This run uses the IHP SG13G2 PDK with a modified .lib file. The gates' delay, capacitance and power values were changed, so the results differ from those of the original IHP SG13G2. The other PDK files (.lef, .gds, wire RC) are unchanged.

==> config.mk <==
export PLATFORM = ihp-sg13g2
export DESIGN_NAME = byte_packer
export DESIGN_NICKNAME = d
export VERILOG_FILES = /design/src/rtl/byte_packer.sv
export SDC_FILE = /design/constraint.sdc
export NUM_CORES = 1
export LEC_CHECK = 0
export ABC_AREA = 1
export BUFFER_PORTS_ARGS = -buffer_cell sg13g2_buf_4
export CAP_MARGIN = 20
export CELL_PAD_IN_SITES_DETAIL_PLACEMENT = 1
export CELL_PAD_IN_SITES_GLOBAL_PLACEMENT = 2
export CORE_MARGIN = 20
export CORE_UTILIZATION = 36
export CTS_CLUSTER_SIZE = 6
export DETAILED_ROUTE_END_ITERATION = 8
export LIB_FILES = /design/modified/sg13g2_stdcell_typ_1p20V_25C.lib
export PLACE_DENSITY = 0.86
export SYNTH_ARGS = -nofsm -noshare
export SYNTH_HDL_FRONTEND = slang
export SYNTH_SLANG_ARGS = --single-unit
==> constraint.sdc <==
create_clock -name ck -period 0.8 [get_ports ck]
set_input_delay 0.04 -clock ck [delete_from_list [all_inputs] [get_ports ck]]
set_output_delay 0.04 -clock ck [all_outputs]
set_load 0.01 [all_outputs]
==> src/rtl/byte_packer.sv <==
// byte_packer: packs qualified bytes into little-endian 32-bit words and queues them in a FWFT FIFO.
// Optional BYTE_PACKER_PARITY_EN adds out_par, the per-lane even parity stored with each word.
module byte_packer #(
  parameter int DEPTH = 4
) (
  input  logic                       ck,
  input  logic                       rst_n,
  input  logic                       enin,
  input  logic [31:0]                din,
  input  logic                       flush,
  input  logic                       ovf_clr,
  output logic                       out_valid,
  input  logic                       out_ready,
  output logic [31:0]                out_data,
  output logic [3:0]                 out_keep,
`ifdef BYTE_PACKER_PARITY_EN
  output logic [3:0]                 out_par,
`endif
  output logic [$clog2(DEPTH+1)-1:0] level,
  output logic                       overflow
);
  localparam int AW = $clog2(DEPTH);
  localparam int LW = $clog2(DEPTH+1);
  localparam logic [LW-1:0] FULL = LW'(DEPTH);
  logic [1:0] idx;
  logic [23:0] hold;
  logic [AW-1:0] wp, rp;
  logic [31:0] mem_d [DEPTH];
  logic [3:0] mem_k [DEPTH];
  logic [31:0] word;
  logic [3:0] keep;
  logic [2:0] n;
  logic push, pop, acc;
  // Lanes beyond idx in hold are always zero, so the merged word needs no masking
  always_comb begin
    word = {8'd0, hold};
    if (enin) word[{idx, 3'b000} +: 8] = din[7:0];
    n = {1'b0, idx} + {2'b00, enin};
    keep = n[2] ? 4'hf : 4'((4'd1 << n) - 4'd1);
    push = (enin && idx == 2'd3) || (flush && n != 3'd0);
  end
  assign out_valid = level != '0;
  assign pop = out_valid && out_ready;
  assign acc = push && (level != FULL || pop);
  assign out_data = out_valid ? mem_d[rp] : '0;
  assign out_keep = out_valid ? mem_k[rp] : '0;
  always_ff @(posedge ck or negedge rst_n)
    if (!rst_n) begin
      idx <= '0;
      hold <= '0;
      wp <= '0;
      rp <= '0;
      level <= '0;
      overflow <= 1'b0;
    end else begin
      if (push) begin
        idx <= '0;
        hold <= '0;
      end else if (enin) begin
        idx <= idx + 2'd1;
        hold <= word[23:0];
      end
      if (acc) wp <= wp + AW'(1);
      if (pop) rp <= rp + AW'(1);
      if (acc && !pop) level <= level + LW'(1);
      else if (pop && !acc) level <= level - LW'(1);
      overflow <= (push && !acc) ? 1'b1 : (ovf_clr ? 1'b0 : overflow);
    end
  always_ff @(posedge ck)
    if (acc) begin
      mem_d[wp] <= word;
      mem_k[wp] <= keep;
    end
`ifdef BYTE_PACKER_PARITY_EN
  logic [3:0] par;
  logic [3:0] mem_p [DEPTH];
  always_comb
    for (int i = 0; i < 4; i++) par[i] = ^word[i*8 +: 8];
  always_ff @(posedge ck)
    if (acc) mem_p[wp] <= par;
  assign out_par = out_valid ? mem_p[rp] : '0;
`endif
endmodule

==> ihp-sg13g2_excerpts/config.mk <==
# Some lines of ihp-sg13g2/config.mk
# A value set with ?= is a default, which the design's own settings replace.
export DONT_USE_CELLS += \
sg13g2_lgcp_1 \
sg13g2_sighold \
sg13g2_slgcp_1 \
sg13g2_dfrbp_2
export IO_PLACER_V ?= Metal2
export IO_PLACER_H ?= Metal3
export CORE_MARGIN ?= 17.5
export PLACE_DENSITY ?= 0.65
export MIN_ROUTING_LAYER    ?= Metal2
export MAX_ROUTING_LAYER    ?= Metal5
==> ihp-sg13g2_excerpts/tech.lef <==
# Some lines of ihp-sg13g2/lef/sg13g2_tech.lef
LAYER Metal1
  TYPE ROUTING ;
  DIRECTION HORIZONTAL ;
  PITCH 0.42 ;
  WIDTH 0.16 ;
END Metal1
LAYER Metal2
  TYPE ROUTING ;
  DIRECTION VERTICAL ;
  PITCH 0.48 ;
  WIDTH 0.20 ;
END Metal2
LAYER Metal3
  TYPE ROUTING ;
  DIRECTION HORIZONTAL ;
  PITCH 0.42 ;
  WIDTH 0.20 ;
END Metal3
LAYER Metal4
  TYPE ROUTING ;
  DIRECTION VERTICAL ;
  PITCH 0.48 ;
  WIDTH 0.20 ;
END Metal4
LAYER Metal5
  TYPE ROUTING ;
  DIRECTION HORIZONTAL ;
  PITCH 0.42 ;
  WIDTH 0.20 ;
END Metal5
# Some lines of ihp-sg13g2/lef/sg13g2_stdcell.lef
SITE CoreSite
  CLASS CORE ;
  SIZE 0.48 BY 3.78 ;
END CoreSite
==> ihp-sg13g2_excerpts/setRC.tcl <==
# Some lines of ihp-sg13g2/setRC.tcl
# kohm/um and pF/um, for estimates until the routed wires are extracted.
set_layer_rc -layer Metal2 -resistance 2.53519E-03 -capacitance 1.69121E-04
set_layer_rc -layer Metal3 -resistance 1.54329E-03 -capacitance 1.82832E-04
set_layer_rc -layer Metal4 -resistance 6.31424E-04 -capacitance 1.66454E-04
set_layer_rc -layer Metal5 -resistance 6.84051E-04 -capacitance 8.57431E-05
set_wire_rc -signal -resistance 2.07259E-03 -capacitance 1.73072E-04
set_wire_rc -clock -resistance 2.48603E-03 -capacitance 1.44812E-04
==> ihp-sg13g2_excerpts/modified/cells.lib <==
/* modified .lib (not the original values) */
/* Excerpt of the modified library that the flow read. Cells: for some kinds of gate, the type with
   the most total area after synthesis of run 1. It also covers part of the worst setup path after
   layout of run 1. Delay tables are given for some arcs of that path, cut to the rows and columns
   near its slews and loads. Where several tables fit an arc's edges, the slowest sets its delay;
   tables that set no delay on this path are left out. Further tables are examples, with their first
   few index points only. Everything else is left out. */
/* /design/modified/sg13g2_stdcell_typ_1p20V_25C.lib (modified) */
library (sg13g2_stdcell_typ_1p20V_25C) {
  delay_model : table_lookup;
  capacitive_load_unit (1,pf);
  leakage_power_unit : "1pW";
  time_unit : "1ns";
  voltage_unit : "1V";
  input_threshold_pct_fall : 50;
  input_threshold_pct_rise : 50;
  nom_voltage : 1.2;
  output_threshold_pct_fall : 50;
  output_threshold_pct_rise : 50;
  slew_lower_threshold_pct_fall : 20;
  slew_lower_threshold_pct_rise : 20;
  slew_upper_threshold_pct_fall : 80;
  slew_upper_threshold_pct_rise : 80;
  power_lut_template (POWER_7x7ds1) {
    variable_1 : input_transition_time;
    variable_2 : total_output_net_capacitance;
  }
  lu_table_template (TIMING_DELAY_7x7ds1) {
    variable_1 : input_net_transition;
    variable_2 : total_output_net_capacitance;
  }
  power_lut_template (passive_POWER_7x1ds1) {
    variable_1 : input_transition_time;
  }
  cell (sg13g2_a21oi_1) {
    area : 9.072;
    cell_leakage_power : 177.439;
    pin (Y) {
      direction : "output";
      function : "!((A1*A2)+B1)";
      max_capacitance : 0.3;
      internal_power () {
        related_pin : "B1";
        rise_power (POWER_7x7ds1) {
          index_1 ("0.0186, 0.0966, 0.174");
          index_2 ("0.001, 0.0234");
          values ( \
            "0.00220478, 0.00264468", \
            "0.00214634, 0.00240001", \
            "0.00229774, 0.00232475" \
          );
        }
      }
    }
    pin (A1) {
      direction : "input";
      capacitance : 0.00280295;
    }
    pin (A2) {
      direction : "input";
      capacitance : 0.00283603;
    }
    pin (B1) {
      direction : "input";
      capacitance : 0.00267681;
    }
  }
  cell (sg13g2_a21oi_2) {
    area : 14.5152;
    pin (Y) {
      direction : "output";
      function : "!((A1*A2)+B1)";
      max_capacitance : 0.6;
      timing () {
        related_pin : "A2";
        timing_sense : negative_unate;
        timing_type : combinational;
        cell_rise (TIMING_DELAY_7x7ds1) {
          index_1 ("0.0186, 0.0966, 0.174");
          index_2 ("0.001, 0.0468");
          values ( \
            "0.0326371, 0.118863", \
            "0.0502711, 0.140068", \
            "0.0605025, 0.157882" \
          );
        }
      }
    }
    pin (A1) {
      direction : "input";
      capacitance : 0.00540613;
    }
    pin (A2) {
      direction : "input";
      capacitance : 0.00565466;
    }
    pin (B1) {
      direction : "input";
      capacitance : 0.0052453;
    }
  }
  cell (sg13g2_buf_1) {
    area : 7.2576;
    cell_leakage_power : 211.809;
    pin (X) {
      direction : "output";
      function : "A";
      max_capacitance : 0.3;
    }
    pin (A) {
      direction : "input";
      capacitance : 0.00190125;
    }
  }
  cell (sg13g2_buf_2) {
    area : 9.072;
    pin (X) {
      direction : "output";
      function : "A";
      max_capacitance : 0.6;
      timing () {
        related_pin : "A";
        timing_sense : positive_unate;
        timing_type : combinational;
        cell_fall (TIMING_DELAY_7x7ds1) {
          index_1 ("0.0186, 0.0966");
          index_2 ("0.001, 0.0468");
          values ( \
            "0.0647106, 0.129922", \
            "0.103168, 0.169758" \
          );
        }
      }
    }
    pin (A) {
      direction : "input";
      capacitance : 0.00220018;
    }
  }
  cell (sg13g2_buf_8) {
    area : 23.5872;
    pin (X) {
      direction : "output";
      function : "A";
      max_capacitance : 2.4;
      timing () {
        related_pin : "A";
        timing_sense : positive_unate;
        timing_type : combinational;
        cell_rise (TIMING_DELAY_7x7ds1) {
          index_1 ("0.0186, 0.0966");
          index_2 ("0.001, 0.1872");
          values ( \
            "0.0592226, 0.136434", \
            "0.0992992, 0.177757" \
          );
        }
        cell_fall (TIMING_DELAY_7x7ds1) {
          index_1 ("0.0186, 0.0966, 0.174");
          index_2 ("0.001, 0.1872, 0.312");
          values ( \
            "0.0668232, 0.136299, 0.17416", \
            "0.10621, 0.176968, 0.214893", \
            "0.132433, 0.205485, 0.243426" \
          );
        }
      }
    }
    pin (A) {
      direction : "input";
      capacitance : 0.00719526;
    }
  }
  cell (sg13g2_dfrbpq_1) {
    area : 48.9888;
    cell_leakage_power : 760.669;
    pin (Q) {
      direction : "output";
      function : "IQ";
      max_capacitance : 0.3;
    }
    pin (CLK) {
      direction : "input";
      capacitance : 0.00199417;
      internal_power () {
        rise_power (passive_POWER_7x1ds1) {
          index_1 ("0.0186, 0.0966");
          values ( \
            "0.0111573, 0.0107671" \
          );
        }
      }
    }
    pin (D) {
      direction : "input";
      capacitance : 0.00102213;
    }
    pin (RESET_B) {
      direction : "input";
      capacitance : 0.0036624;
    }
    ff (IQ,IQN) {
      clear : "RESET_B'";
      clocked_on : "CLK";
      next_state : "D";
    }
  }
  cell (sg13g2_dfrbpq_2) {
    area : 50.8032;
    pin (Q) {
      direction : "output";
      function : "IQ";
      max_capacitance : 0.6;
      timing () {
        related_pin : "CLK";
        timing_sense : non_unate;
        timing_type : rising_edge;
        cell_fall (TIMING_DELAY_7x7ds1) {
          index_1 ("0.0186, 0.0966");
          index_2 ("0.0468, 0.078, 0.1296");
          values ( \
            "0.137501, 0.158537, 0.192962", \
            "0.160004, 0.181063, 0.215452" \
          );
        }
      }
    }
    pin (CLK) {
      direction : "input";
      capacitance : 0.00200092;
    }
    pin (D) {
      direction : "input";
      capacitance : 0.00102476;
    }
    pin (RESET_B) {
      direction : "input";
      capacitance : 0.00369412;
    }
    ff (IQ,IQN) {
      clear : "RESET_B'";
      clocked_on : "CLK";
      next_state : "D";
    }
  }
  cell (sg13g2_inv_1) {
    area : 5.4432;
    cell_leakage_power : 75.6038;
    pin (Y) {
      direction : "output";
      function : "!(A)";
      max_capacitance : 0.3;
      timing () {
        related_pin : "A";
        timing_sense : negative_unate;
        timing_type : combinational;
        cell_rise (TIMING_DELAY_7x7ds1) {
          index_1 ("0.0186, 0.0966");
          index_2 ("0.001, 0.0234");
          values ( \
            "0.0166574, 0.0687665", \
            "0.0322651, 0.103177" \
          );
        }
      }
    }
    pin (A) {
      direction : "input";
      capacitance : 0.00246601;
    }
  }
  cell (sg13g2_mux2_1) {
    area : 18.144;
    cell_leakage_power : 293.143;
    pin (X) {
      direction : "output";
      function : "(!S*A0)+(S*A1)";
      max_capacitance : 0.3;
      timing () {
        related_pin : "A0";
        timing_sense : positive_unate;
        timing_type : combinational;
        cell_rise (TIMING_DELAY_7x7ds1) {
          index_1 ("0.0186, 0.0966, 0.174");
          index_2 ("0.001, 0.0234");
          values ( \
            "0.0513233, 0.0972002", \
            "0.0743939, 0.120487", \
            "0.0900933, 0.136767" \
          );
        }
      }
    }
    pin (A0) {
      direction : "input";
      capacitance : 0.00219663;
    }
    pin (A1) {
      direction : "input";
      capacitance : 0.00227884;
    }
    pin (S) {
      direction : "input";
      capacitance : 0.00398974;
    }
  }
  cell (sg13g2_nand2_1) {
    area : 7.2576;
    cell_leakage_power : 138.118;
    pin (Y) {
      direction : "output";
      function : "!(A*B)";
      max_capacitance : 0.3;
      timing () {
        related_pin : "A";
        timing_sense : negative_unate;
        timing_type : combinational;
        cell_rise (TIMING_DELAY_7x7ds1) {
          index_1 ("0.0186, 0.0966");
          index_2 ("0.001, 0.0234");
          values ( \
            "0.0213549, 0.0816487", \
            "0.0410833, 0.121742" \
          );
        }
      }
    }
    pin (A) {
      direction : "input";
      capacitance : 0.00268391;
    }
    pin (B) {
      direction : "input";
      capacitance : 0.00276965;
    }
  }
  cell (sg13g2_nor2_1) {
    area : 7.2576;
    cell_leakage_power : 98.679;
    pin (Y) {
      direction : "output";
      function : "!(A+B)";
      max_capacitance : 0.3;
      timing () {
        related_pin : "A";
        timing_sense : negative_unate;
        timing_type : combinational;
        cell_rise (TIMING_DELAY_7x7ds1) {
          index_1 ("0.0186, 0.0966");
          index_2 ("0.001, 0.0234, 0.039");
          values ( \
            "0.030622, 0.126229, 0.191768", \
            "0.0478957, 0.148949, 0.214708" \
          );
        }
      }
      internal_power () {
        related_pin : "B";
        rise_power (POWER_7x7ds1) {
          index_1 ("0.0186, 0.0966, 0.174");
          index_2 ("0.001, 0.0234, 0.039");
          values ( \
            "0.00302731, 0.00359354, 0.00359694", \
            "0.00291426, 0.00325026, 0.0032984", \
            "0.00312309, 0.00322028, 0.00324609" \
          );
        }
      }
    }
    pin (A) {
      direction : "input";
      capacitance : 0.0026758;
    }
    pin (B) {
      direction : "input";
      capacitance : 0.00256877;
    }
  }
  cell (sg13g2_o21ai_1) {
    area : 9.072;
    cell_leakage_power : 130.439;
    pin (Y) {
      direction : "output";
      function : "!((A1+A2)*B1)";
      max_capacitance : 0.3;
      timing () {
        related_pin : "B1";
        timing_sense : negative_unate;
        timing_type : combinational;
        when : "(!A1 * A2)";
        cell_fall (TIMING_DELAY_7x7ds1) {
          index_1 ("0.0186, 0.0966");
          index_2 ("0.001, 0.0234");
          values ( \
            "0.0241207, 0.0990826", \
            "0.0405418, 0.130275" \
          );
        }
      }
    }
    pin (A1) {
      direction : "input";
      capacitance : 0.00316926;
    }
    pin (A2) {
      direction : "input";
      capacitance : 0.00314016;
    }
    pin (B1) {
      direction : "input";
      capacitance : 0.00301705;
    }
  }
  cell (sg13g2_tiehi) {
    area : 7.2576;
    cell_leakage_power : 99.8737;
    pin (L_HI) {
      direction : "output";
      function : "1";
    }
  }
  cell (sg13g2_xnor2_1) {
    area : 14.5152;
    cell_leakage_power : 214.244;
    pin (Y) {
      direction : "output";
      function : "!(A^B)";
      max_capacitance : 0.3;
      timing () {
        related_pin : "A";
        timing_sense : non_unate;
        timing_type : combinational;
        cell_rise (TIMING_DELAY_7x7ds1) {
          index_1 ("0.0186, 0.0966, 0.174");
          index_2 ("0.001, 0.0234, 0.039");
          values ( \
            "0.041885, 0.14354, 0.212787", \
            "0.0630921, 0.168309, 0.237837", \
            "0.0762663, 0.189703, 0.259831" \
          );
        }
      }
    }
    pin (A) {
      direction : "input";
      capacitance : 0.00539692;
    }
    pin (B) {
      direction : "input";
      capacitance : 0.00488478;
    }
  }
}
# results with the modified .lib
Yosys cells after proc, flatten, opt, wreduce, memory -nomap -nowiden
Memory sizes are Yosys's and may differ from the RTL's.
Cells that the tools add are included.
{ "totals": {"reg_bits": 34, "ram_bits": 144, "wordCells": 52, "mem_count": 2} }
{ "mem_list": {"columns": ["memory", "words", "word_bits", "read_ports", "rd_clocked_by_memory_dff", "wr", "line", "text"], "rows": [
  ["mem_d", 4, 32, 1, 0, 1, "28", "logic [31:0] mem_d [DEPTH];"],
  ["mem_k", 4, 4, 1, 0, 1, "29", "logic [3:0] mem_k [DEPTH];"]
]} }
{ "classes": {"add_sub_neg": 8, "n_eq_ne": 2, "shifts": 3, "n_mux": 15, "n_reduce_logical": 16} }
{ "ops": {"columns": ["op", "n"], "rows": [
  ["$mux 32", 2],
  ["$mux 24", 2],
  ["$bwmux 32", 1],
  ["$shift 8x7->32 const A", 1],
  ["$shiftx 8x7->32", 1],
  ["$mux 4", 2],
  ["$logic_and 1x1->1", 7],
  ["$neg 5->7", 1],
  ["$add 2x1->2 const B", 3],
  ["$mux 3", 2],
  ["$reduce_bool 2->1", 3],
  ["$reduce_bool 3->1", 2],
  ["$mux 1", 4],
  ["$mux 2", 2],
  ["$shl 1x3->4 const A", 1],
  ["$sub 4x1->4 const B", 1],
  ["$add 2x1->3", 1],
  ["$add 3x1->3 const B", 1],
  ["$ne 3x3->1 const B", 1],
  ["$sub 3x1->3 const B", 1],
  ["$eq 2x2->1 const B", 1],
  ["$logic_not 1->1", 2],
  ["$logic_or 1x1->1", 2]
]} }

Logic depth before layout (Yosys ltp)
Gate-level depths: netlist of run 1.
{ "logic_depth": {"word_depth": 9, "mapped_depth": 11} }

Worst setup path after synthesis of run 1
Ideal clock, no wire load.
{ "synth_timing": {"path_kind": "register -> register", "from": "register idx[0]", "to": "memory mem_d[0][4]", "setup_ps": 71, "arrival_ps": 731, "t_required_ps": 729, "path_slack_ps": -1, "stages_incl_launch_ff": 12, "path_buffers": 3, "cell_sequence": "dfrbpq_1 -> buf_8 -> nand2_2 -> nor2_2 -> nor2_2 -> nor2_2 -> nand2_1 -> buf_4 -> inv_8 -> buf_8 -> nor2_1 -> a21oi_1"} }
{ "synth_via": {"elab_chain_len": 7} }
{ "synth_rtl": {"columns": ["element", "line", "text"], "rows": [
  ["start: declaration", "25", "logic [1:0] idx;"],
  ["start signal: assignment", "60", "idx <= idx + 2'd1;"],
  ["branches (longest 7 deep; another with $neg 5->7)", null, null],
  ["end: declaration", "28", null]
]} }
Several ways; the timed one is not identified.

Worst setup path in the final report of run 1
{ "layout_timing": {"from": "register rp[0]", "to": "output out_data[23]"} }
{ "layout_via": {"elab_chain_len": 2} }
{ "layout_rtl": {"columns": ["element", "line", "text"], "rows": [
  ["start: declaration", "27", "logic [AW-1:0] wp, rp;"],
  ["start signal: assignment", "64", "if (pop) rp <= rp + AW'(1);"],
  ["$mem_v2 4x32", null, null],
  ["$mux 32", "45", "assign out_data = out_valid ? mem_d[rp] : '0;"],
  ["end: declaration", "14", "output logic [31:0] out_data,"]
]} }
No other way between the ends.

The excerpt's cells in the synthesized netlist of run 1
{ "synth_cell_usage": {"columns": ["cell_type", "n", "area_um2"], "rows": [
  ["dfrbpq_1", 178, 8720.0],
  ["a21oi_1", 242, 2195.4],
  ["nor2_1", 182, 1320.9],
  ["o21ai_1", 96, 870.9],
  ["inv_1", 116, 631.4],
  ["buf_1", 29, 210.5],
  ["nand2_1", 29, 210.5],
  ["mux2_1", 10, 181.4],
  ["buf_8", 7, 165.1],
  ["buf_2", 17, 154.2],
  ["xnor2_1", 4, 58.1],
  ["tiehi", 1, 7.3],
  ["types not in the excerpt (11)", 31, 373.7],
  ["total", 942, 15099.4]
]} }

Worst setup path after layout of run 1, arc by arc
Extracted parasitics: loads include the wires, and delays are computed at the effective capacitance, not at the whole load.
{ "layout_path_start": {"path_kind": "register -> output", "launch_clock_arrival_ns": 0.3773} }
{ "layout_arcs": {"columns": ["cell_type", "arc", "edge_in_out", "input_wire_delay_ns", "in_slew_ns", "fanout", "load_pF", "arc_delay_ns", "out_arrival_ns"], "rows": [
  ["dfrbpq_2", "CLK to Q", "rise to fall", 0.0000, 0.0273, 5, 0.0671, 0.1518, 0.5290],
  ["buf_8", "A to X", "fall to fall", 0.0034, 0.0674, 4, 0.0289, 0.1018, 0.6342],
  ["buf_2", "A to X", "fall to fall", 0.0007, 0.0290, 4, 0.0255, 0.1045, 0.7394],
  ["a21oi_1", "A2 to Y", "fall to rise", 0.0006, 0.0540, 1, 0.0093, 0.0752, 0.8151],
  ["o21ai_1", "B1 to Y", "rise to fall", 0.0001, 0.0653, 1, 0.0151, 0.0865, 0.9018],
  ["a21oi_2", "A2 to Y", "fall to rise", 0.0004, 0.0839, 1, 0.0090, 0.0629, 0.9650],
  ["buf_8", "A to X", "rise to rise", 0.0001, 0.0421, 1, 0.0137, 0.0766, 1.0417]
]} }
{ "layout_capture": {"arrival_ns": 1.0419, "t_required_ns": 0.7600, "path_slack_ns": -0.2819} }

# results with the modified .lib
==> results.cfg, run 1 <==
[setup_path]
cp-start-kind = register
crit_top_cell = buf_8
cp_cell_sequence = buf_8, buf_2, a21oi_1, o21ai_1, a21oi_2, buf_8
critPathMaxStageDelay_ns = 0.15
rr_startpoint = idx[0]
critPathKind = register to output pin
critPathTopFamily = buffers and inverters
end_kind = output pin
cp_slowest_cell = dfrbpq_2
path_buf_inv = 3
cp.required_ns = 0.76
reg2reg_depth = 11
rrSetupSlack_ns = -0.14
cp.arrival_ns = 1.04
crit_fanout = 5
r2r_end = mem_d[2][19]

[power]
power.leakage_nw = 2060
peakVddDrop_v = 0.0412
powerDensity_nw_per_um2 = 2300

[global_routing]
grt_pass1_vias = 8010
grt_max_degree = 17
grt_pass1_wl_mm = 56.7
track_usage = 0.0811
antenna_found_initial = 0
overflow = 0

[clock_tree]
cts_root_buf = buf_8
clock_tree.buffer_depth = 3
cts_sinks = 178
tritoncts = built
clk_pin_slew_ns = 0.03
clk_latency_ns = 0.39
cts_inserted_buffers = 49
htreeDepth = 5

[sta]
hold_viol_final = 0
rsz0062_at_grt = true
fmax_ghz = 0.924
whs_ns = 0.0896
setup_tns_ns = -24.32
finalSetupViolations = 200
period_needed_ns = 1.08
clock_skew_ns = 0.0253
drv_fanout = 1
max-slew-margin-rel = 0.870
slew_viol_final = 0
finalCritPeriodShare = 1.35
worstMarginPinSlew_ns = 0.326
setup_ws_ns = -0.282

[floorplanning]
initial_core_util = 0.369
taps = 0
die-area_um2 = 59900
fp.dieW_um = 245
rows = 53
ios = 79
fp.dieH_um = 245
core_area_um2 = 41000

[finish]
design_area_um2 = 23200
final_util = 0.566
fillers = 2606
drive_above_1_share = 0.326
n_antenna_cell = 0
area_growth_pct = 53.4
final_net_count = 1366

[min_path]
hold_depth = 7
min_path_type = input pin to register
worstHoldStart = flush
min_to = mem_k[3][1]

[synthesis]
synth_seq_cells = 178
synth_warnings = 1
synth.area.top_cells = dfrbpq_1 (58%), a21oi_1 (15%), nor2_1 (8.7%)
synthMostInstantiatedCell = a21oi_1
synth_cell_type_count = 23
avgSynthCellArea_um2 = 16.0
synth_largest_area_cell = dfrbpq_1
synthCells = 942
synth_ff_type = dfrbpq_1
synth_seq_area_share = 0.578
yosys-top-cells-count = a21oi_1 (242), nor2_1 (182), dfrbpq_1 (178)
synth_top_cell_area_share = 0.578
syn_area_um2 = 15100

[detailed_routing]
via_per_inst = 5.64
drt_pass1_iterations = 4
vias = 7553
ant_nets = 0
wl_mm = 38.7
dr.first_iter.drc_count = 338
drc = 0
wl_per_cell_um = 28.9

[outcome]
status = finished, violations left
violations = max-fanout violations, negative setup slack

[placed_design]
dp_slack_ns = -0.176
post_dp_cell_area_um2 = 17500
io_buffers = 54
dp_hpwl_mm = 24.2
place_congestion = 0.489

[flow_run]
cap_violations = 0
## layout by cell type (no fill, tap or decap), types with 4 or more instances in the layout
| master | n |
|---|---|
| a21oi_1 | 182 |
| a21oi_2 | 60 |
| buf_1 | 40 |
| buf_16 | 54 |
| buf_2 | 43 |
| buf_4 | 35 |
| buf_8 | 131 |
| dfrbpq_1 | 175 |
| dlygate4sd3_1 | 13 |
| inv_1 | 109 |
| inv_2 | 4 |
| inv_8 | 5 |
| mux2_1 | 10 |
| nand2_1 | 4 |
| nand2_2 | 28 |
| nor2_1 | 120 |
| nor2_2 | 66 |
| nor3_1 | 4 |
| nor3_2 | 4 |
| o21ai_1 | 96 |
| tiehi | 144 |
| xnor2_1 | 4 |
## logic make-up after synthesis
| logic type | after synthesis | synth area share |
|---|---|---|
| AO/OA/AOI/OAI | 339 | 0.204 |
| other | 1 | 0.000481 |
| AND/OR/NAND/NOR | 230 | 0.116 |
| flip-flops | 178 | 0.578 |
| multiplexers | 10 | 0.0120 |
| XOR/XNOR | 4 | 0.00385 |
| buffers and inverters | 180 | 0.0868 |
## per-stage QoR
step	cells	power [mW]
2_1_floorplan	1085	24.6
3_3_place_gp	1230	30.7
3_5_place_dp	1231	31.1
4_1_cts	1337	51.3
5_1_grt	1340	55.6
6_report	1340	53.2
## worst max path at each step
stage             start            to  slack (ns)  depth (start not counted)
2_1_floorplan    idx[0]   mem_d[0][4]       0.006                         11
3_3_place_gp     idx[0]   mem_d[3][5]       -0.05                          8
3_5_place_dp     idx[0]   mem_d[1][1]       -0.18                         10
4_1_cts        level[1]  out_data[16]       -0.31                          8
5_1_grt           rp[0]  out_data[28]       -0.39                          7
6_report          rp[0]  out_data[23]       -0.28                          6
## power by group
group	internal [mW]	switching, mW
sequential	17.3	1.26
combinational	14.5	7.59
clock	9.94	2.62
total	41.7	11.5
## registers in the layout (all words and copies together), names as in the netlist
register  cells
mem_k        16
mem_d       128
rp            2
hold         24
idx           2
wp            2
overflow      1
level         3
## routing by layer
metal   global-route usage  vias to the layer above  wire length (um)
Metal4             0.00253                        0               917
Metal3               0.119                      111             15100
Metal2               0.213                     3554             22700
Metal1                   -                     3888                 -
Metal5                   0                        -                 0
## worst reg2reg max path, stage by stage (launching register included)
cell and delay [ns]:
dfrbpq_2 0.13, nand2_2 0.06, nor2_2 0.05, nor2_2 0.04
nor2_2 0.06, buf_2 0.09, nand2_2 0.09, inv_8 0.05
buf_8 0.08, buf_4 0.10, nor2_1 0.03, a21oi_1 0.05
## timing repair
| item | CTS | global route |
|---|---|---|
| gates resized for setup | 361 | 104 |
| setup buffers | 33 | 15 |
| endpoints found under the setup margin | 193 | 215 |
| endpoints found under the hold margin | 43 | 5 |
| pin swaps | 75 | 34 |
| hold buffers | 13 | 1 |
## layout make-up
| cell class | count | area, um2 | area share |
|---|---|---|---|
| Timing Repair Buffer | 253 | 5310 | 0.229 |
| Inverter | 119 | 724 | 0.0312 |
| Clock buffer | 63 | 1630 | 0.0704 |
| Sequential cell | 178 | 8730 | 0.377 |
| Multi-Input combinational cell | 583 | 5730 | 0.247 |
| Tie cell | 144 | 1050 | 0.0451 |
Note: power is estimated with default switching activity, not from simulation.
==> inputs of run 2 (changes only) <==
Settings changed: CELL_PAD_IN_SITES_DETAIL_PLACEMENT 1 to not set, CELL_PAD_IN_SITES_GLOBAL_PLACEMENT 2 to not set, CORE_MARGIN 20 to not set, CORE_UTILIZATION 36 to 53, PLACE_DENSITY 0.86 to 0.85.
# results with the modified .lib
==> run 2 against run 1 <==
Compared with the run above:
- the flow still finishes with violations (max-fanout violations, negative setup slack)
- clock skew is 0.010 ns lower
- critical path depth is 1 higher
- count of clock-buffer cells in the layout stayed put
- maximum frequency is 3.9% lower
- non-clock buffer count is 12 higher
- largest cell class unchanged
- hold slack worse by 0.035 ns
- via count is 30% higher
- first-iteration DRC count grew to 4.0 times the previous value
==> results.cfg, run 2 (synthesis gave the netlist of run 1 again) <==
[finish]
final_net_count = 1378
largestRegisters = mem_d: 128 flops, hold: 24 flops, mem_k: 16 flops
final_common_cell = dfrbpq_1
design_area_um2 = 24900
area_growth_pct = 64.9
n_antenna_cell = 0
regMostFlops = mem_d
final_cell_mix = dfrbpq_1 (172), buf_8 (151), tiehi (144)
fin_cells = 1352
largest_reg_flops = 128
drive_above_1_share = 0.433

[setup_path]
rr_startpoint = idx[0]
cp_cell_sequence = inv_4, buf_16, buf_8, a21oi_1, o21ai_1, a21oi_2, buf_8
rrSetupSlack_ns = -0.20
critPathKind = register to output pin
r2r_end = mem_d[2][1]
critPathMaxStageDelay_ns = 0.14
crit_fanout = 7
end_kind = output pin
crit_path_end = out_data[8]
reg2reg_depth = 10
cp_slowest_cell = dfrbpq_2
startpoint = rp[0]
cp-start-kind = register
cp.required_ns = 0.76
crit_top_cell = buf_8
cp.arrival_ns = 1.09

[clock_tree]
tritoncts = built
clock_tree.buffer_depth = 3
clk_pin_slew_ns = 0.03
clk_latency_ns = 0.39
cts_inserted_buffers = 49
htreeDepth = 5
cts_root_buf = buf_8
cts_sinks = 178

[sta]
max-slew-margin-rel = 0.837
rsz0062_at_grt = true
fmax_ghz = 0.889
slew_viol_final = 0
hold_viol_final = 0
setup_ws_ns = -0.325
finalCritPeriodShare = 1.41
drv_fanout = 1
period_needed_ns = 1.13
clock_skew_ns = 0.0152
worstMarginPinSlew_ns = 0.408
finalSetupViolations = 208

[placed_design]
dpl.cell_count = 1236
place_congestion = 0.489
io_buffers = 54
dp_hpwl_mm = 22.0
post_dp_cell_area_um2 = 17500

[detailed_routing]
wl_per_cell_um = 43.1
via_per_inst = 7.27
vias = 9827
ant_nets = 0
wl_mm = 58.2
drc = 0
drt_pass1_iterations = 7
dr.first_iter.drc_count = 1350

[floorplanning]
fp.dieH_um = 204
die-area_um2 = 41500
taps = 0
fp.dieW_um = 204
initial_core_util = 0.539
rows = 44
ios = 79
core_area_um2 = 28000

[power]
power.leakage_nw = 989
powerDensity_nw_per_um2 = 2410
peakVddDrop_v = 0.0298

[min_path]
hold_depth = 7
min_path_type = input pin to register

[outcome]
status = finished, violations left
violations = max-fanout violations, negative setup slack

[global_routing]
grt_max_degree = 17
grt_pass1_wl_mm = 64.9
grt_pass1_vias = 8574
track_usage = 0.138
antenna_found_initial = 0
overflow = 0

[flow_run]
cap_violations = 0
==> run 2: cell count changes in the layout (fill, tap and decap cells not counted), sizes merged <==
cell  previous run  this run
buf            303       315
==> run 2: critical path, delay by kind of cell, from the launching register on <==
| family | cells | cell delay [ns] |
|---|---|---|
| buf+inv | 4 | 0.34 |
| compound gates | 3 | 0.23 |
| flops | 1 | 0.14 |
==> run 2: power breakdown <==
| part | switching (mW) | internal [mW] |
|---|---|---|
| clock | 2.99 | 9.96 |
| sequential | 1.86 | 17.3 |
| combinational | 10.4 | 17.5 |
| total | 15.2 | 44.8 |
==> run 2: per-stage QoR <==
stage | util | setup slack [ns] | TNS, ns | total power, mW | hold WS [ns]
6_report | 0.889 | -0.325 | -30.83 | 60.0 | 0.0549
5_1_grt | 0.889 | -0.401 | -38.97 | 61.4 | 0.00822
4_1_cts | 0.788 | -0.225 | -9.97 | 51.8 | 0.0818
3_5_place_dp | 0.625 | -0.121 | -2.62 | 30.9 | 0.168
3_3_place_gp | 0.625 | -0.0308 | -0.280 | 30.3 | 0.166
2_1_floorplan | - | 0.00617 | 0 | 24.6 | 0.0763
==> run 2: how the worst min path moves through the flow <==
stage	startpoint	endpoint	slack, ns
after CTS	flush	mem_d[1][22]	0.08
after detailed placement	mem_d[3][28]	mem_d[3][28]	0.17
after global placement	mem_d[3][28]	mem_d[3][28]	0.17
final	enin	mem_k[1][3]	0.05
after global routing	enin	mem_k[1][3]	0.008
after floorplan	flush	idx[0]	0.08
==> run 2: layer usage <==
metal | GRT usage | part of all wire | wire [um] | vias to the layer above
Metal1 | - | - | - | 3903
Metal2 | 0.373 | 0.46 | 26600 | 4722
Metal3 | 0.176 | 0.35 | 20400 | 1170
Metal4 | 0.0285 | 0.19 | 10900 | 32
Metal5 | 0 | 0.0058 | 340 | -
==> run 2: cell type report <==
cell class,instances,area [um2]
clock buffers,63,1630
repair buffers,265,6440
multi-input cells,583,6300
tie cells,144,1050
inverters,119,751
fillers,515,3120
flip-flops and latches,178,8730
==> run 2: timing repair <==
action | 4_1_cts | 5_1_grt
setup buffers | 26 | 23
gates resized for setup | 346 | 365
hold buffers | 13 | 1
setup endpoints to repair | 174 | 211
endpoints found under the hold margin | 52 | 3
pin swaps | 22 | 77
==> inputs of run 3 (changes only) <==
Settings changed: CORE_UTILIZATION 53 to 55, PLACE_DENSITY 0.85 to 0.84.
Clock period 0.8 ns to 1.3 ns, I/O delays scaled along.
# results with the modified .lib
==> run 3 against run 2 <==
Compared with the run above:
- the run ends with max-fanout violations unresolved
- critical path depth stayed put
- combinational power is 73% lower
- sequential share of layout area is 11 points higher
- die area is 3.0% lower
- worst setup slack better by 0.42 ns
- clock power is 41% lower
- non-clock buffer count is 87 lower
- sequential cell count stayed put
- sequential power is 41% lower
- register-to-register slack better by 0.35 ns
- largest cell class unchanged
- largest power group is now registers
- hold slack worse by 0.034 ns
- count of clock-buffer cells in the layout stayed put
==> results.cfg, run 3 (synthesis gave the netlist of run 1 again) <==
[outcome]
status = finished, violations left
violations = max-fanout violations

[clock_tree]
clk_latency_ns = 0.37
cts_inserted_buffers = 49
cts_root_buf = buf_8
clock_tree.buffer_depth = 3
htreeDepth = 5
cts_post_setup_buffers_inserted = 0
clk_pin_slew_ns = 0.03
cts_sinks = 178
tritoncts = built

[finish]
drive_above_1_share = 0.135
largestRegisters = mem_d: 128 flops, hold: 24 flops, mem_k: 16 flops
final_net_count = 1291
final_common_cell = a21oi_1
design_area_um2 = 19100
largest_reg_flops = 128
final_cell_mix = a21oi_1 (242), nor2_1 (182), dfrbpq_1 (177)
fillers = 1189
regMostFlops = mem_d
area_growth_pct = 26.2
n_antenna_cell = 0

[setup_path]
reg2reg_depth = 10
crit_fanout = 8
path_buf_inv = 4
cp_slowest_cell = dfrbpq_1
rr_startpoint = idx[0]
cp.arrival_ns = 1.14
critPathMaxStageDelay_ns = 0.14
r2r_end = mem_d[0][6]
cp.depth = 7
cp-start-kind = register
end_kind = output pin
critPathKind = register to output pin
cp.required_ns = 1.24
rrSetupSlack_ns = 0.15
cp_cell_sequence = buf_4, buf_1, buf_2, a21oi_1, o21ai_1, a21oi_1, buf_4
critPathTopFamily = buffers and inverters

[detailed_routing]
via_per_inst = 5.55
vias = 7025
drt_pass1_iterations = 4
drc = 0
wl_per_cell_um = 22.6
dr.first_iter.drc_count = 420
ant_nets = 0
wl_mm = 28.6

[placed_design]
io_buffers = 54
dp_slack_ns = 0.196
dp_hpwl_mm = 20.7
place_congestion = 0.487
post_dp_cell_area_um2 = 17100

[floorplanning]
rows = 43
die-area_um2 = 40300
initial_core_util = 0.563
taps = 0
ios = 79
fp.dieH_um = 201
fp.dieW_um = 201
core_area_um2 = 26800

[global_routing]
grt_pass1_vias = 7178
track_usage = 0.0969
grt_max_degree = 17
overflow = 0
grt_pass1_wl_mm = 45.4
antenna_found_initial = 0

[min_path]
min_to = mem_d[1][31]
min_path_type = input pin to register
hold_depth = 5
worstHoldStart = din[7]

[sta]
max-slew-margin-rel = 0.879
finalCritPeriodShare = 0.925
rsz0062_at_grt = true
finalSetupViolations = 0
hold_viol_final = 0
setup_ws_ns = 0.0981
slew_viol_final = 0
drv_fanout = 1
fmax_ghz = 0.832
clock_skew_ns = 0.00567
worstMarginPinSlew_ns = 0.303
period_needed_ns = 1.20

[power]
powerDensity_nw_per_um2 = 1390
power.leakage_nw = 1050
peakVddDrop_v = 0.0177

[flow_run]
cap_violations = 0
==> run 3: timing repair <==
| action | CTS | global route |
|---|---|---|
| gates resized for setup | 10 | 24 |
| endpoints found under the hold margin | 30 | 0 |
| gates cloned | 0 | 0 |
| endpoints found under the setup margin | 30 | 32 |
| hold buffers | 12 | 0 |
==> run 3: power by group <==
part	internal, mW	switching (mW)
clock network	6.11	1.48
logic	4.06	3.48
registers	10.6	0.714
==> run 3: how the worst max path moves through the flow <==
stage / from / end / slack [ns]
after global placement: enin / mem_d[3][13] / 0.24
final: rp[0] / out_data[6] / 0.1
after global routing: rp[0] / out_data[12] / -0.02
after detailed placement: idx[0] / mem_d[0][6] / 0.20
after CTS: rp[1] / out_data[11] / 0.003
after floorplan: idx[0] / mem_d[0][4] / 0.50
==> run 3: worst reg2reg max path, stage delays in order, from the launching register on <==
cell	delay [ns]
dfrbpq_1	0.14
nand2_2	0.07
nor2_2	0.07
nor2_2	0.07
nor2_2	0.09
nand2_1	0.19
inv_8	0.05
buf_1	0.14
buf_2	0.16
nor2_1	0.04
a21oi_1	0.04
==> run 3: stage by stage <==
stage                     total power, mW  setup TNS (ns)   util  std cells  hold WS, ns
after floorplan                      15.1               0      -       1085        0.101
after global placement               18.3               0  0.638       1190        0.165
after detailed placement             18.6               0  0.638       1190        0.168
after CTS                            26.4               0  0.707       1265       0.0110
after global routing                 27.7         -0.0238  0.710       1265       0.0241
final                                26.5               0  0.710       1265       0.0213
==> run 3: cell type report <==
cell class                      instances  area (um2)  area share
Inverter                              119         671      0.0352
Tie cell                              144        1050      0.0549
Clock buffer                           63        1630      0.0856
Timing Repair Buffer                  178        1920       0.101
Sequential cell                       178        8720       0.458
Multi-Input combinational cell        583        5060       0.266
==> run 3: layer usage <==
metal | up-vias | track usage | routed length, um | part of all wire
Metal1 | 3708 | - | - | -
Metal2 | 3146 | 0.251 | 15600 | 0.55
Metal3 | 167 | 0.146 | 11800 | 0.41
Metal4 | 4 | 0.00200 | 1110 | 0.039
Metal5 | - | 0 | 41 | 0.0014
